===== config.mk =====
export PLATFORM = ihp-sg13g2
export DESIGN_NAME = karatsuba_seq_ctrl
export DESIGN_NICKNAME = d
export VERILOG_FILES = /design/src/rtl/kseq_pkg.sv /design/src/rtl/karatsuba_mul_core.sv /design/src/rtl/karatsuba_seq_ctrl.sv
export SDC_FILE = /design/constraint.sdc
export NUM_CORES = 1
export LEC_CHECK = 0
export ABC_CLOCK_PERIOD_IN_PS = 4600
export BUFFER_PORTS_ARGS = -buffer_cell sg13g2_buf_1
export CAP_MARGIN = 10
export CORE_ASPECT_RATIO = 1.1
export CORE_UTILIZATION = 64
export CTS_CLUSTER_SIZE = 8
export DETAILED_ROUTE_END_ITERATION = 12
export PLACE_DENSITY_LB_ADDON = 0.2
export SETUP_SLACK_MARGIN = 0.02
export SYNTH_ARGS = -nofsm -noshare
export SYNTH_HDL_FRONTEND = slang
export SYNTH_SLANG_ARGS = --single-unit

===== constraint.sdc =====
create_clock -name clk -period 4.6 [get_ports clk]
set_input_delay 0.46 -clock clk [delete_from_list [all_inputs] [get_ports clk]]
set_output_delay 0.46 -clock clk [all_outputs]
set_load 0.1 [all_outputs]

===== src/rtl/kseq_pkg.sv =====
// Shared definitions for the Karatsuba sequential multiplier controller:
// FSM state encoding and the width-derivation helpers H, MW and PW.
package kseq_pkg;

    typedef enum logic [2:0] {
        ST_IDLE    = 3'd0,
        ST_MUL_LO  = 3'd1,
        ST_MUL_HI  = 3'd2,
        ST_MUL_MID = 3'd3,
        ST_DONE    = 3'd4
    } kseq_state_e;

    // Half operand width.
    function automatic int unsigned kseq_h(input int unsigned w);
        return w / 2;
    endfunction

    // Shared multiplier operand width; one extra bit holds the carry of xh+xl.
    function automatic int unsigned kseq_mw(input int unsigned w);
        return (w / 2) + 1;
    endfunction

    // Full product width.
    function automatic int unsigned kseq_pw(input int unsigned w);
        return 2 * w;
    endfunction

endpackage


===== src/rtl/karatsuba_mul_core.sv =====
// Combinational unsigned MW x MW -> 2*MW multiplier shared by all three
// Karatsuba sub-products.
module karatsuba_mul_core #(
    parameter int unsigned MW = 5
) (
    input  logic [MW-1:0]   a,
    input  logic [MW-1:0]   b,
    output logic [2*MW-1:0] p
);

    assign p = (2*MW)'(a) * (2*MW)'(b);

endmodule


===== src/rtl/karatsuba_seq_ctrl.sv =====
// Sequential W x W Karatsuba multiplier: three sub-products on one shared
// (W/2+1)-bit multiplier. Optional KSEQ_ZERO_BYPASS_EN skips the multiplies
// when either operand is zero.
module karatsuba_seq_ctrl
    import kseq_pkg::*;
#(
    parameter int unsigned W = 8
) (
    input  logic           clk,
    input  logic           rst,
    input  logic           in_valid,
    output logic           in_ready,
    input  logic [W-1:0]   in_x,
    input  logic [W-1:0]   in_y,
    output logic           out_valid,
    input  logic           out_ready,
    output logic [2*W-1:0] out_prod,
    output logic           busy
);

    localparam int unsigned H  = kseq_h(W);
    localparam int unsigned MW = kseq_mw(W);
    localparam int unsigned PW = kseq_pw(W);

    kseq_state_e state;

    logic [W-1:0]    x_r;
    logic [W-1:0]    y_r;
    logic [PW-1:0]   z0;
    logic [PW-1:0]   z2;
`ifdef KSEQ_ZERO_BYPASS_EN
    logic            zero_r;
`endif

    logic [H-1:0]    xh;
    logic [H-1:0]    xl;
    logic [H-1:0]    yh;
    logic [H-1:0]    yl;
    logic [MW-1:0]   mul_a;
    logic [MW-1:0]   mul_b;
    logic [2*MW-1:0] mul_p;
    logic [PW-1:0]   mid;
    logic [PW-1:0]   z1;
    logic [PW-1:0]   prod_sum;

    assign xh = x_r[W-1:H];
    assign xl = x_r[H-1:0];
    assign yh = y_r[W-1:H];
    assign yl = y_r[H-1:0];

    // Operand mux feeding the shared multiplier, one sub-product per state.
    always_comb begin
        mul_a = '0;
        mul_b = '0;
        case (state)
            ST_MUL_LO: begin
                mul_a = MW'(xl);
                mul_b = MW'(yl);
            end
            ST_MUL_HI: begin
                mul_a = MW'(xh);
                mul_b = MW'(yh);
            end
            ST_MUL_MID: begin
                mul_a = MW'(xh) + MW'(xl);
                mul_b = MW'(yh) + MW'(yl);
            end
            default: ;
        endcase
`ifdef KSEQ_ZERO_BYPASS_EN
        if (zero_r) begin
            mul_a = '0;
            mul_b = '0;
        end
`endif
    end

    karatsuba_mul_core #(
        .MW (MW)
    ) u_mul (
        .a (mul_a),
        .b (mul_b),
        .p (mul_p)
    );

    // Recombination; z1 cannot underflow since mid >= z2 + z0.
    assign mid      = PW'(mul_p);
    assign z1       = mid - z2 - z0;
    assign prod_sum = (z2 << W) + (z1 << H) + z0;

    always_ff @(posedge clk or posedge rst) begin
        if (rst) begin
            state     <= ST_IDLE;
            x_r       <= '0;
            y_r       <= '0;
            z0        <= '0;
            z2        <= '0;
            out_prod  <= '0;
            in_ready  <= 1'b1;
            out_valid <= 1'b0;
            busy      <= 1'b0;
`ifdef KSEQ_ZERO_BYPASS_EN
            zero_r    <= 1'b0;
`endif
        end else begin
            case (state)
                ST_IDLE: begin
                    if (in_valid && in_ready) begin
                        x_r      <= in_x;
                        y_r      <= in_y;
                        in_ready <= 1'b0;
                        busy     <= 1'b1;
                        state    <= ST_MUL_LO;
`ifdef KSEQ_ZERO_BYPASS_EN
                        zero_r   <= (in_x == '0) || (in_y == '0);
`endif
                    end
                end
                ST_MUL_LO: begin
`ifdef KSEQ_ZERO_BYPASS_EN
                    if (zero_r) begin
                        out_prod  <= '0;
                        out_valid <= 1'b1;
                        state     <= ST_DONE;
                    end else begin
                        z0    <= mid;
                        state <= ST_MUL_HI;
                    end
`else
                    z0    <= mid;
                    state <= ST_MUL_HI;
`endif
                end
                ST_MUL_HI: begin
                    z2    <= mid;
                    state <= ST_MUL_MID;
                end
                ST_MUL_MID: begin
                    out_prod  <= prod_sum;
                    out_valid <= 1'b1;
                    state     <= ST_DONE;
                end
                ST_DONE: begin
                    // Result held stable until the consumer takes it.
                    if (out_ready) begin
                        out_valid <= 1'b0;
                        in_ready  <= 1'b1;
                        busy      <= 1'b0;
                        state     <= ST_IDLE;
`ifdef KSEQ_ZERO_BYPASS_EN
                        zero_r    <= 1'b0;
`endif
                    end
                end
                default: begin
                    state <= ST_IDLE;
                end
            endcase
        end
    end

endmodule


Word-level counts from Yosys, hierarchy flattened
Cells that the tools add are included.
{"block": "op_classes", "add_sub_neg": 6, "mul": 1, "eq_ne": 6, "n_mux": 12, "n_reduce_logical": 8}
{"operator": "$pmux W5 S3", "n": 2}
{"operator": "$add A16 B10 Y16", "n": 1}
{"operator": "$add A16 B16 Y16", "n": 1}
{"operator": "$pmux W3 S5", "n": 1}
{"operator": "$sub A11 B11 Y12", "n": 1}
{"operator": "$sub A10 B10 Y11", "n": 1}
{"operator": "$add A4 B4 Y5", "n": 2}
{"operator": "$mul A5 B5 Y10", "n": 1}
{"operator": "$eq A3 B2 Y1 const B", "n": 2}
{"operator": "$mux W3", "n": 2}
{"operator": "$pmux W1 S2", "n": 3}
{"operator": "$reduce_and A2 Y1", "n": 3}
{"operator": "$mux W1", "n": 4}
{"operator": "$ne A2 B2 Y1 const B", "n": 2}
{"operator": "$reduce_bool A2 Y1", "n": 2}
{"operator": "$eq A3 B1 Y1 const B", "n": 1}
{"operator": "$eq A3 B3 Y1 const B", "n": 1}
{"operator": "$logic_not A3 Y1", "n": 1}
{"operator": "$reduce_and A3 Y1", "n": 1}
{"operator": "$logic_and A1 B1 Y1", "n": 1}
{"block": "word_totals", "ff_bits": 58, "in_bits": 20, "out_inout_bits": 19, "word_cells": 42}

Logic depth before layout (Yosys ltp)
Gate-level depths: netlist of the first run.
{"block": "logic_depth", "ltp_word": 7, "mapped_depth": 35, "ltp_nobuf": 24}

Cells and area by module
Synthesis of the first run repeated with hierarchy kept, for this count alone.
{"block": "unflattened", "hier_cells": 800, "area_unflattened_um2": 10653.5}
{"module": "karatsuba_seq_ctrl", "n_inst": 1, "cells_per_inst": 613, "area_each_um2": 8588.9, "seq_area_each_um2": 2841.4}
{"module": "karatsuba_mul_core", "n_inst": 1, "cells_per_inst": 187, "area_each_um2": 2064.6, "seq_area_each_um2": 0.0}

Worst setup path before layout of the first run
No wires, ideal clock.
{"block": "synth_path", "kind": "register to register", "from": "register y_r[1]", "to": "register out_prod[14]", "setup_time_ns": 0.126, "arrival_ns": 3.939, "t_required_ns": 4.474, "setup_slack_ns": 0.534, "stages_incl_launch_ff": 32, "path_buffers": 7, "period_less_slack_ns": 4.066, "path_cell_list": "dfrbpq_1 buf_16 a22oi_1 buf_2 or3_1 a21o_1 and3_1 buf_2 mux2_1 a221oi_1 nand3_1 buf_4 and2_1 buf_2 a221oi_1 a21o_1 a21o_1 xor2_1 mux2_1 buf_4 a21oi_2 a221oi_1 buf_4 o21ai_1 and2_1 xnor2_1 mux2_2 and4_1 o21ai_1 a221oi_1 xor2_1 o21ai_1"}
{"block": "synth_via", "elab_chain_cells": 7}
{"item": "start: declaration", "line": "karatsuba_seq_ctrl.sv:28", "rtl": "logic [W-1:0] y_r;"}
{"item": "start signal: assignment", "line": "karatsuba_seq_ctrl.sv:110", "rtl": "y_r <= in_y;"}
{"item": "$add A4 B4 Y5", "line": "karatsuba_seq_ctrl.sv:66", "rtl": "mul_b = MW'(yh) + MW'(yl);"}
{"item": "$pmux W5 S3 (*)", "line": "karatsuba_seq_ctrl.sv:55", "rtl": "case (state)"}
{"item": "$mul A5 B5 Y10 (*)", "line": "karatsuba_mul_core.sv:11", "rtl": "assign p = (2*MW)'(a) * (2*MW)'(b);"}
{"item": "$sub A10 B10 Y11 (*)", "line": "karatsuba_seq_ctrl.sv:88", "rtl": "assign z1 = mid - z2 - z0;"}
{"item": "$sub A11 B11 Y12 (*)", "line": "karatsuba_seq_ctrl.sv:88"}
{"item": "$add A16 B16 Y16 (*)", "line": "karatsuba_seq_ctrl.sv:89", "rtl": "assign prod_sum = (z2 << W) + (z1 << H) + z0;"}
{"item": "$add A16 B10 Y16 (*)", "line": "karatsuba_seq_ctrl.sv:89"}
{"item": "end signal: assignment", "line": "karatsuba_seq_ctrl.sv:139", "rtl": "out_prod <= prod_sum;"}
{"item": "end: declaration", "line": "karatsuba_seq_ctrl.sv:17", "rtl": "output logic [2*W-1:0] out_prod,"}
Mark *: on every way between the ends. The rest lies on a longest branch, timed or not.
A chain may end at the register's enable or synchronous reset.

Final worst setup path of the first run
{"block": "layout_path", "from": "register y_r[4]", "to": "register out_prod[15]"}
Same word-level chain as after synthesis.

==> summary.md, run 1 <==
| Metric | Value |
|---|---|
| Cell count after synthesis | `930` |
| Total Routed Length | `27.1 mm` |
| Yosys top cell area share | `0.239` |
| Total core area | `18100 sq um` |
| Maximum capacitance violations | `0` |
| CP required | `4.76 ns` |
| Total die area | `29400 sq um` |
| Final Critical Period | `4.49 ns` |
| Height of the die | `178 um` |
| Final setup violation count | `0` |
| Hold path start | `out_prod[8]` |
| Delay of the slowest cell on the worst path | `0.23 ns` |
| Worst slew pin tran | `0.542 ns` |
| Number of top-level pins | `39` |
| H-Tree Depth | `4` |
| Final #Nets | `1115` |
| Critical path class | `reg2reg` |
| CP most frequent cell | `sg13g2_o21ai_1` |
| Post-synthesis cell type count | `41` |
| Global-route wire length before repair | `39.5 mm` |
| Via density per instance | `6.99` |
| Most used standard cells in the synthesized netlist | `sg13g2_nand2_1, sg13g2_o21ai_1, sg13g2_nor2_1, sg13g2_xnor2_1, sg13g2_dfrbpq_1` |
| CTS root buffer | `sg13g2_buf_8` |
| Half-perimeter wire length after detailed placement | `19.2 mm` |
| Reg-to-reg slack, setup | `0.11 ns` |
| Remaining routing DRC violations | `0` |
| Total clock buffers created by CTS | `17` |
| Length of routed Metal4 wiring | `3.30 mm` |
| Number of well-tap cells placed | `0` |
| Top delay family on crit path | `compound AO/OA/AOI/OAI gates` |
| Worst reg-to-reg path cell count | `29` |
| Worst min path class | `reg2reg` |
| Metal2 routed wirelength after detailed routing | `14.2 mm` |
| Max Clk Rate | `223 MHz` |
| Kind of launch point of the worst setup path | `register` |
| Number of global-route vias before repair | `6317` |
| Cell with the most instances after synthesis | `sg13g2_nand2_1` |
| Synthesized cell area | `11900 sq um` |
| Warnings from Yosys | `1` |
| Area growth, synth to finish | `15.6%` |
| Width of the die | `165 um` |
| Number of max-slew violations in the final report | `0` |
| Routed via count | `7683` |
| Violated checks | `fanout limit` |
| Top cells by area in the synthesized netlist | `sg13g2_dfrbpq_1, sg13g2_xnor2_1, sg13g2_o21ai_1` |
| Initial core utilization | `0.657` |
| Number of endpoints with negative hold slack in the final report | `0` |
| TritonCTS clock tree | `done` |
| Count of state elements after synthesis | `58` |
| Fraction of final layout cells with drive strength greater than 1 | `0.122` |
| Worst Clk Skew | `0.00763 ns` |
| Worst-path cell with the longest stage delay | `sg13g2_xnor2_1` |
| Post-Syn Area per Cell | `12.8 sq um` |
| Utilization after layout | `0.759` |
| End of the worst register-to-register path | `out_prod[15]` |
| Fill cell total of the finished layout | `796` |
| Overall routing resource usage | `0.115` |
| Buffering stage count on the worst path with inverters included | `6` |
| Slew HR | `0.784` |
| Period utilization | `0.975` |
| Number of buffers on the longest clock path | `2` |
| Remaining global-route overflow | `0` |
| Insertion delay to the later sink of the worst-skew pair | `0.29 ns` |
| Number of sinks handled by clock tree synthesis | `58` |
| Initial drt markers | `688` |
| Routed Antenna Nets | `0` |
| Part of the Yosys area used for sequential elements | `0.239` |
| Result of the run | `finished, violations left` |
| Worst reg2reg path startpoint | `y_r[4]` |
| Routability congestion estimate from global placement | `0.515` |
| Endpoint of the worst hold path | `out_prod[8]` |
| WL per Instance | `24.7 um` |
| Max-fanout violation count | `1` |
| Initial antenna violation count | `0` |
| Post-cts hold buffer count | `0` |
| Hold-critical path depth | `2` |
| Pin count of the biggest net entering global routing | `17` |
| Count of input and output buffers | `38` |
| # diodes | `0` |
| Site row count | `37` |
| Total nets after synthesis | `950` |
| Data arrival at the endpoint of the critical path | `4.64 ns` |
| Flip-flop cell with the highest count after synthesis | `sg13g2_dfrbpq_1` |
| Yosys top cell by area | `sg13g2_dfrbpq_1` |
| Clock transition at the registers of the reported paths | `0.03 ns` |
| Crit. End Element | `register` |
| Number of detailed-routing iterations run before antenna repair | `4` |
| Peak fanout along the critical path | `5` |
| Total length of routed Metal3 wires | `9.53 mm` |
## repair_timing
item                                    CTS  global route
setup buffers                            14           112
endpoints found under the setup margin    3             4
resized for setup                         3            77
pin swaps                                10            79
## routing by layer
layer	vias to the layer above	track usage	share of wire
Metal2	3523	0.329	0.52
Metal3	548	0.144	0.35
Metal4	10	0.00586	0.12
Metal1	3602	-	-
Metal5	-	0	0.0030
## metrics by stage
stage | std cells | instance area, sq um | TNS, ns | setup slack (ns) | hold WS (ns)
4_1_cts | 987 | 12700 | 0 | 0.0355 | 0.282
6_report | 1099 | 13800 | 0 | 0.113 | 0.279
2_1_floorplan | 930 | 11900 | 0 | 0.534 | 0.272
3_3_place_gp | 950 | 11700 | 0 | 0.0788 | 0.269
5_1_grt | 1099 | 13800 | -0.508 | -0.201 | 0.301
3_5_place_dp | 950 | 11700 | -0.0957 | -0.0904 | 0.275
## cell families (layout without fill, tap and decap cells)
| group | count (synthesis) | in the layout | synth area share |
|---|---|---|---|
| flip-flops | 58 | 58 | 0.239 |
| multiplexers | 36 | 36 | 0.0568 |
| buffers and inverters | 120 | 289 | 0.0949 |
| AND/OR/NAND/NOR | 416 | 416 | 0.317 |
| AO/OA/AOI/OAI | 214 | 214 | 0.188 |
| XOR/XNOR | 86 | 86 | 0.105 |
## sequential cells by signal, indices dropped and copies added, names as in the netlist
| signal | flops |
|---|---|
| busy | 1 |
| in_ready | 1 |
| y_r | 8 |
| state | 3 |
| out_prod | 16 |
| z2 | 10 |
| out_valid | 1 |
| z0 | 10 |
| x_r | 8 |
## cells in the final DEF, fill, tap and decap left out, drive strengths merged, types with 29 or more instances in the layout
cell type	Yosys	final
buf	90	253
o21ai	92	92
mux2	35	35
nand3	36	36
inv	30	36
nor2	83	83
a21oi	47	47
nand2	109	109
dfrbpq	58	58
nand2b	29	29
xnor2	67	67
## worst max-delay path by stage
stage / start / end / slack (ns) / cells after the start
after global routing: x_r[0] / out_prod[14] / -0.20 / 31
after CTS: state[1] / out_prod[14] / 0.04 / 26
final: y_r[4] / out_prod[15] / 0.11 / 29
after global placement: state[1] / out_prod[14] / 0.08 / 25
after detailed placement: state[1] / out_prod[14] / -0.09 / 25
after floorplan: y_r[1] / out_prod[14] / 0.53 / 31
## cell type report
class                   instances  area, sq um  area share
multi-input cells             752         8100       0.588
inverters                      30          165      0.0120
repair buffers                236         1850       0.135
flip-flops and latches         58         2860       0.208
clock buffers                  17          749      0.0544
clock inverters                 6         32.7     0.00237
## worst min-delay path, cell delays in order (launching register included)
cell,delay (ns)
sg13g2_dfrbpq_1,0.17
sg13g2_nand2_1,0.04
sg13g2_o21ai_1,0.04
Power of run 1 is left out: the tool's default activity adds up to more than one toggle a clock period on the data nets, which glitch-free logic cannot reach.
==> run 2: changes to the inputs <==
--- a/config.mk
+++ b/config.mk
@@ -5,14 +5,15 @@
 export SDC_FILE = /design/constraint.sdc
 export NUM_CORES = 1
 export LEC_CHECK = 0
-export ABC_CLOCK_PERIOD_IN_PS = 4600
+export ABC_CLOCK_PERIOD_IN_PS = 5800
 export BUFFER_PORTS_ARGS = -buffer_cell sg13g2_buf_1
 export CAP_MARGIN = 10
 export CORE_ASPECT_RATIO = 1.1
-export CORE_UTILIZATION = 64
+export CORE_UTILIZATION = 69
 export CTS_CLUSTER_SIZE = 8
 export DETAILED_ROUTE_END_ITERATION = 12
 export PLACE_DENSITY_LB_ADDON = 0.2
+export RECOVER_POWER = 25
 export SETUP_SLACK_MARGIN = 0.02
 export SYNTH_ARGS = -nofsm -noshare
 export SYNTH_HDL_FRONTEND = slang
==> constraint.sdc (replaced) <==
create_clock -name clk -period 5.8 [get_ports clk]
set_input_delay 0.58 -clock clk [delete_from_list [all_inputs] [get_ports clk]]
set_output_delay 0.58 -clock clk [all_outputs]
set_load 0.1 [all_outputs]
==> summary.md, run 2 (synthesized netlist as in run 1, its figures left out) <==
| Metric | Value |
|---|---|
| Result of the run | `finished, violations left` |
| Violated checks | `fanout limit` |
| Post-cts hold buffer count | `0 (unchanged)` |
| Routed via count | `6824 (-11%)` |
| WL per Instance | `24.6 um (-0.50%)` |
| Routed Antenna Nets | `0 (unchanged)` |
| Source of the critical timing path | `state[1]` |
| Worst-path cell with the longest stage delay | `sg13g2_a221oi_1` |
| Number of well-tap cells placed | `0 (unchanged)` |
| Number of endpoints with negative hold slack in the final report | `0 (unchanged)` |
| Kind of launch point of the worst setup path | `register` |
| Largest register by flop count | `out_prod` |
| Remaining routing DRC violations | `0 (unchanged)` |
| Total core area | `17000 sq um (-6.3%)` |
| Metal2 routed wirelength after detailed routing | `12.7 mm (-11%)` |
| # diodes | `0 (unchanged)` |
| Global-route wire length before repair | `38.6 mm (-2.4%)` |
| Number of top-level pins | `39 (unchanged)` |
| End of the worst register-to-register path | `out_prod[14]` |
| Number of global-route vias before repair | `6161 (-2.5%)` |
| H-Tree Depth | `4 (unchanged)` |
| Reg-to-reg slack, setup | `0.61 ns (+0.50 ns)` |
| Initial drt markers | `675 (-1.9%)` |
| Critical path class | `reg2reg` |
| Fill cell total of the finished layout | `827 (+3.9%)` |
| Number of sinks handled by clock tree synthesis | `58 (unchanged)` |
| Largest register FFs | `16 (unchanged)` |
| Highest-count cells in the layout ignoring fill and taps | `sg13g2_nand2_1, sg13g2_buf_1, sg13g2_o21ai_1` |
| Delay of the slowest cell on the worst path | `0.40 ns (+0.17 ns)` |
| Crit. End Element | `register` |
| Initial antenna violation count | `0 (unchanged)` |
| Period utilization | `0.894 (-0.0814)` |
| Worst slew pin tran | `0.681 ns (+0.139 ns)` |
| Count of input and output buffers | `38 (unchanged)` |
| Max Clk Rate | `193 MHz (-13%)` |
| Overall routing resource usage | `0.118 (+0.00345)` |
| Sum of negative setup slack | `0 ns (unchanged)` |
| Total Routed Length | `23.6 mm (-13%)` |
| Worst min path class | `reg2reg` |
| End point of the critical path | `out_prod[14]` |
| Half-perimeter wire length after detailed placement | `18.8 mm (-2.0%)` |
| Total clock buffers created by CTS | `17 (unchanged)` |
| Slew HR | `0.728 (-0.0555)` |
| Final #Nets | `976 (-12%)` |
| Worst Clk Skew | `0.00609 ns (-0.00154 ns)` |
| Total length of routed Metal3 wires | `8.77 mm (-8.0%)` |
| Length of routed Metal4 wiring | `2.08 mm (-37%)` |
| Area of the multi-input gates | `7940 sq um (-2.0%)` |
| Seq. cell area | `2840 sq um (-0.76%)` |
| CP most frequent cell | `sg13g2_buf_1` |
| Total die area | `27700 sq um (-5.8%)` |
| Maximum capacitance violations | `0 (unchanged)` |
| CTS root buffer | `sg13g2_buf_4` |
| Registers with the highest flip-flop counts | `out_prod (16), z0 (10), z2 (10)` |
| Highest Signal Layer | `Metal5` |
| Remaining global-route overflow | `0 (unchanged)` |
| Number of buffers on the longest clock path | `2 (unchanged)` |
| Post-CTS setup buffers | `0 (-14)` |
| Insertion delay to the later sink of the worst-skew pair | `0.33 ns (+0.04 ns)` |
| Number of max-slew violations in the final report | `0 (unchanged)` |
| Hold-critical path depth | `2 (unchanged)` |
| Worst reg2reg path startpoint | `state[1]` |
| Via density per instance | `7.11 (+1.7%)` |
| Final setup violation count | `0 (unchanged)` |
| RSZ-0062 raised after global routing | `false` |
| Data arrival at the endpoint of the critical path | `5.39 ns (+0.75 ns)` |
| Worst reg-to-reg path cell count | `27 (-6.9%)` |
| Pin count of the biggest net entering global routing | `17 (unchanged)` |
| Width of the die | `160 um (-2.9%)` |
| Site row count | `36 (-2.7%)` |
| Clock transition at the registers of the reported paths | `0.03 ns (about the same)` |
| Peak fanout along the critical path | `8 (+3)` |
| CP required | `6.01 ns (+1.25 ns)` |
| Post_cts resized | `0 (-3)` |
| Height of the die | `173 um (-3.0%)` |
| Final Critical Period | `5.19 ns (+0.698 ns)` |
| Number of detailed-routing iterations run before antenna repair | `5 (+1)` |
| Fraction of final layout cells with drive strength greater than 1 | `0.0448 (-0.0771)` |
| TritonCTS clock tree | `done` |
| Routability congestion estimate from global placement | `0.492 (-4.5%)` |
| Area growth, synth to finish | `1.40%` |
| Max-fanout violation count | `1 (unchanged)` |
| Most common library cell in the layout ignoring fill and taps | `sg13g2_nand2_1` |
| Initial core utilization | `0.701 (+0.0442)` |
==> run 2: per-layer routing <==
| metal | track usage | vias up |
|---|---|---|
| Metal4 | 0.00766 | 15 |
| Metal2 | 0.347 | 3088 |
| Metal5 | 0 | - |
| Metal1 | - | 3331 |
| Metal3 | 0.148 | 390 |
==> run 2: area by class of cell <==
cell class                 count  area share
sequential                    58       0.235
inverter                      30      0.0137
clock buffer                  17      0.0325
clock inverter                 6     0.00270
timing repair buffer          97      0.0586
multi-input combinational    752       0.657
==> run 2: worst min-delay path by stage <==
stage / startpoint / end / slack [ns]
floorplan: z0[1] / z0[1] / 0.27
global placement: out_prod[5] / out_prod[5] / 0.27
detailed placement: out_prod[6] / out_prod[6] / 0.28
CTS: out_prod[6] / out_prod[6] / 0.28
global route: out_prod[7] / out_prod[7] / 0.30
finish: out_prod[0] / out_prod[0] / 0.28
==> run 2: per-stage QoR <==
stage               hold slack (ns)  utilization  std cells  instance area, sq um  setup WS (ns)
floorplan                     0.272            -        930                 11900           1.73
global placement              0.270        0.683        930                 11600          0.937
detailed placement            0.275        0.683        930                 11600          0.662
CTS                           0.284        0.708        953                 12000          0.606
global route                  0.297        0.711        960                 12100         0.0650
finish                        0.280        0.711        960                 12100          0.615
==> run 2: critical path: cells and delay by family (launching register included) <==
kind / cells / cell delay (ns)
compound gates: 7 / 1.35
xor+xnor: 6 / 1.17
buf+inv: 4 / 0.72
flops: 1 / 0.24
mux: 1 / 0.19
simple gates: 9 / 1.37
Power of run 2 is left out for the same reason.
==> run 3: changes to the inputs <==
--- a/config.mk
+++ b/config.mk
@@ -12,9 +12,10 @@
 export CORE_UTILIZATION = 69
 export CTS_CLUSTER_SIZE = 8
 export DETAILED_ROUTE_END_ITERATION = 12
-export PLACE_DENSITY_LB_ADDON = 0.2
+export PLACE_DENSITY = 0.89
 export RECOVER_POWER = 25
 export SETUP_SLACK_MARGIN = 0.02
 export SYNTH_ARGS = -nofsm -noshare
 export SYNTH_HDL_FRONTEND = slang
 export SYNTH_SLANG_ARGS = --single-unit
+export TNS_END_PERCENT = 100
==> summary.md, run 3 (synthesized netlist as in run 1, its figures left out) <==
| Metric | Value |
|---|---|
| Result of the run | `finished, violations left` |
| Violated checks | `fanout limit` |
| Global-route track usage on Metal3 | `0.150 (+0.00262)` |
| Crit. End Element | `register` |
| Worst-path cell with the longest stage delay | `sg13g2_a221oi_1` |
| Max-fanout violation count | `1 (unchanged)` |
| Number of max-slew violations in the final report | `0 (unchanged)` |
| Largest register by flop count | `out_prod` |
| Most common library cell in the layout ignoring fill and taps | `sg13g2_nand2_1` |
| Number of top-level pins | `39 (unchanged)` |
| Critical path class | `reg2reg` |
| Worst reg-to-reg path cell count | `28 (+3.7%)` |
| Delay of the slowest cell on the worst path | `0.40 ns (about the same)` |
| Routed via count | `6587 (-3.5%)` |
| Utilization after layout | `0.708 (-0.00278)` |
| Post_cts resized | `0 (unchanged)` |
| Worst slew pin tran | `0.497 ns (-0.184 ns)` |
| Final Critical Period | `5.18 ns (-0.00286 ns)` |
| Registers with the highest flip-flop counts | `out_prod (16), z0 (10), z2 (10)` |
| Remaining global-route overflow | `0 (unchanged)` |
| Initial core utilization | `0.701 (unchanged)` |
| RSZ-0062 raised after global routing | `false` |
| Global-route layer with the greatest usage | `Metal2` |
| Highest-count cells in the layout ignoring fill and taps | `sg13g2_nand2_1, sg13g2_o21ai_1, sg13g2_buf_1` |
| Fill cell total of the finished layout | `884 (+6.9%)` |
| Total core area | `17000 sq um (unchanged)` |
| Final #Nets | `970 (-0.61%)` |
| Maximum capacitance violations | `0 (unchanged)` |
| Site row count | `36 (unchanged)` |
| WL per Instance | `23.4 um (-4.8%)` |
| Kind of launch point of the worst setup path | `register` |
| Number of sinks handled by clock tree synthesis | `58 (unchanged)` |
| Period utilization | `0.893 (about the same)` |
| Height of the die | `173 um (unchanged)` |
| Metal4 global-route usage | `0.00817 (+0.000510)` |
| Worst min path class | `reg2reg` |
| Count of input and output buffers | `38 (unchanged)` |
| Max Clk Rate | `193 MHz (about the same)` |
| Total die area | `27700 sq um (unchanged)` |
| Sum of negative setup slack | `0 ns (unchanged)` |
| Number of buffers on the longest clock path | `2 (unchanged)` |
| Number of global-route vias before repair | `6140 (-0.34%)` |
| Fraction of final layout cells with drive strength greater than 1 | `0.0430 (-0.00181)` |
| # diodes | `0 (unchanged)` |
| Largest register FFs | `16 (unchanged)` |
| Non-Filler Cell Area, Final | `12000 sq um (-0.39%)` |
| Number of well-tap cells placed | `0 (unchanged)` |
| Number of endpoints with negative hold slack in the final report | `0 (unchanged)` |
| Routability congestion estimate from global placement | `0.512 (+4.2%)` |
| CTS root buffer | `sg13g2_buf_4` |
| Peak fanout along the critical path | `8 (unchanged)` |
| Routed Antenna Nets | `0 (unchanged)` |
| Initial drt markers | `513 (-24%)` |
| TritonCTS clock tree | `done` |
| Remaining routing DRC violations | `0 (unchanged)` |
| Post-CTS setup buffers | `0 (unchanged)` |
| Total Routed Length | `22.3 mm (-5.4%)` |
| Via density per instance | `6.90 (-2.9%)` |
| Total clock buffers created by CTS | `17 (unchanged)` |
| Slew HR | `0.802 (+0.0734)` |
| Hold-critical path depth | `2 (unchanged)` |
| Data arrival at the endpoint of the critical path | `5.39 ns (about the same)` |
| Clock transition at the registers of the reported paths | `0.03 ns (about the same)` |
| H-Tree Depth | `4 (unchanged)` |
| Post-cts hold buffer count | `0 (unchanged)` |
| Non-Filler Instances | `954 (-0.63%)` |
| Cell area after placement | `11600 sq um (about the same)` |
| Area growth, synth to finish | `1.01%` |
| Global-route wire length before repair | `36.9 mm (-4.4%)` |
| Initial antenna violation count | `0 (unchanged)` |
| Insertion delay to the later sink of the worst-skew pair | `0.34 ns (about the same)` |
| Placed Cells incl. Taps | `931 (+0.11%)` |
| CP required | `6.01 ns (about the same)` |
| Number of detailed-routing iterations run before antenna repair | `5 (unchanged)` |
| Half-perimeter wire length after detailed placement | `17.7 mm (-5.9%)` |
| Routing usage on Metal2 | `0.318 (-0.0282)` |
| Pin count of the biggest net entering global routing | `17 (unchanged)` |
| Overall routing resource usage | `0.113 (-0.00513)` |
| Worst Clk Skew | `0.0105 ns (+0.00441 ns)` |
| Final setup violation count | `0 (unchanged)` |
| Width of the die | `160 um (unchanged)` |
[run 3: cell count changes in the layout (fill, tap and decap cells not counted)]
cell          previous run  this run
sg13g2_buf_1            95        91
sg13g2_buf_2             2         0
[run 3: worst max-delay path, delay by kind of cell (launching register included)]
kind,cells,cell delay (ns)
AO/OA/AOI/OAI,7,1.24
XOR/XNOR,4,0.79
buffers and inverters,4,0.70
flip-flops,1,0.23
multiplexers,2,0.39
AND/OR/NAND/NOR,11,1.71
[run 3: stage by stage]
| step | setup WS, ns | hold WS [ns] |
|---|---|---|
| 6_report | 0.618 | 0.279 |
| 5_1_grt | 0.0571 | 0.287 |
| 4_1_cts | 0.720 | 0.284 |
| 3_5_place_dp | 0.759 | 0.274 |
| 3_3_place_gp | 0.894 | 0.269 |
| 2_1_floorplan | 1.73 | 0.272 |
[run 3: path summary, 6_finish.rpt]
kind | from | slack [ns] | endpoint
min in group asynchronous | rst | 0.54 | z0[1]
max | state[1] | 0.62 | out_prod[14]
min | out_prod[10] | 0.28 | out_prod[10]
min reg2reg | out_prod[10] | 0.28 | out_prod[10]
max reg2reg | state[1] | 0.62 | out_prod[14]
max in group asynchronous | rst | 4.45 | out_prod[15]
[run 3: area by class of cell]
| cell class | instances | area, sq um | area share |
|---|---|---|---|
| Inverter | 30 | 165 | 0.0137 |
| Sequential cell | 58 | 2840 | 0.236 |
| Timing Repair Buffer | 91 | 660 | 0.0549 |
| Clock inverter | 6 | 32.7 | 0.00271 |
| Multi-Input combinational cell | 752 | 7940 | 0.660 |
| Clock buffer | 17 | 392 | 0.0326 |
[run 3: layer usage]
layer / part of all wire / wire length (um)
Metal5: 0.0019 / 42
Metal4: 0.081 / 1800
Metal3: 0.39 / 8650
Metal2: 0.53 / 11800
Power of run 3 is left out for the same reason.
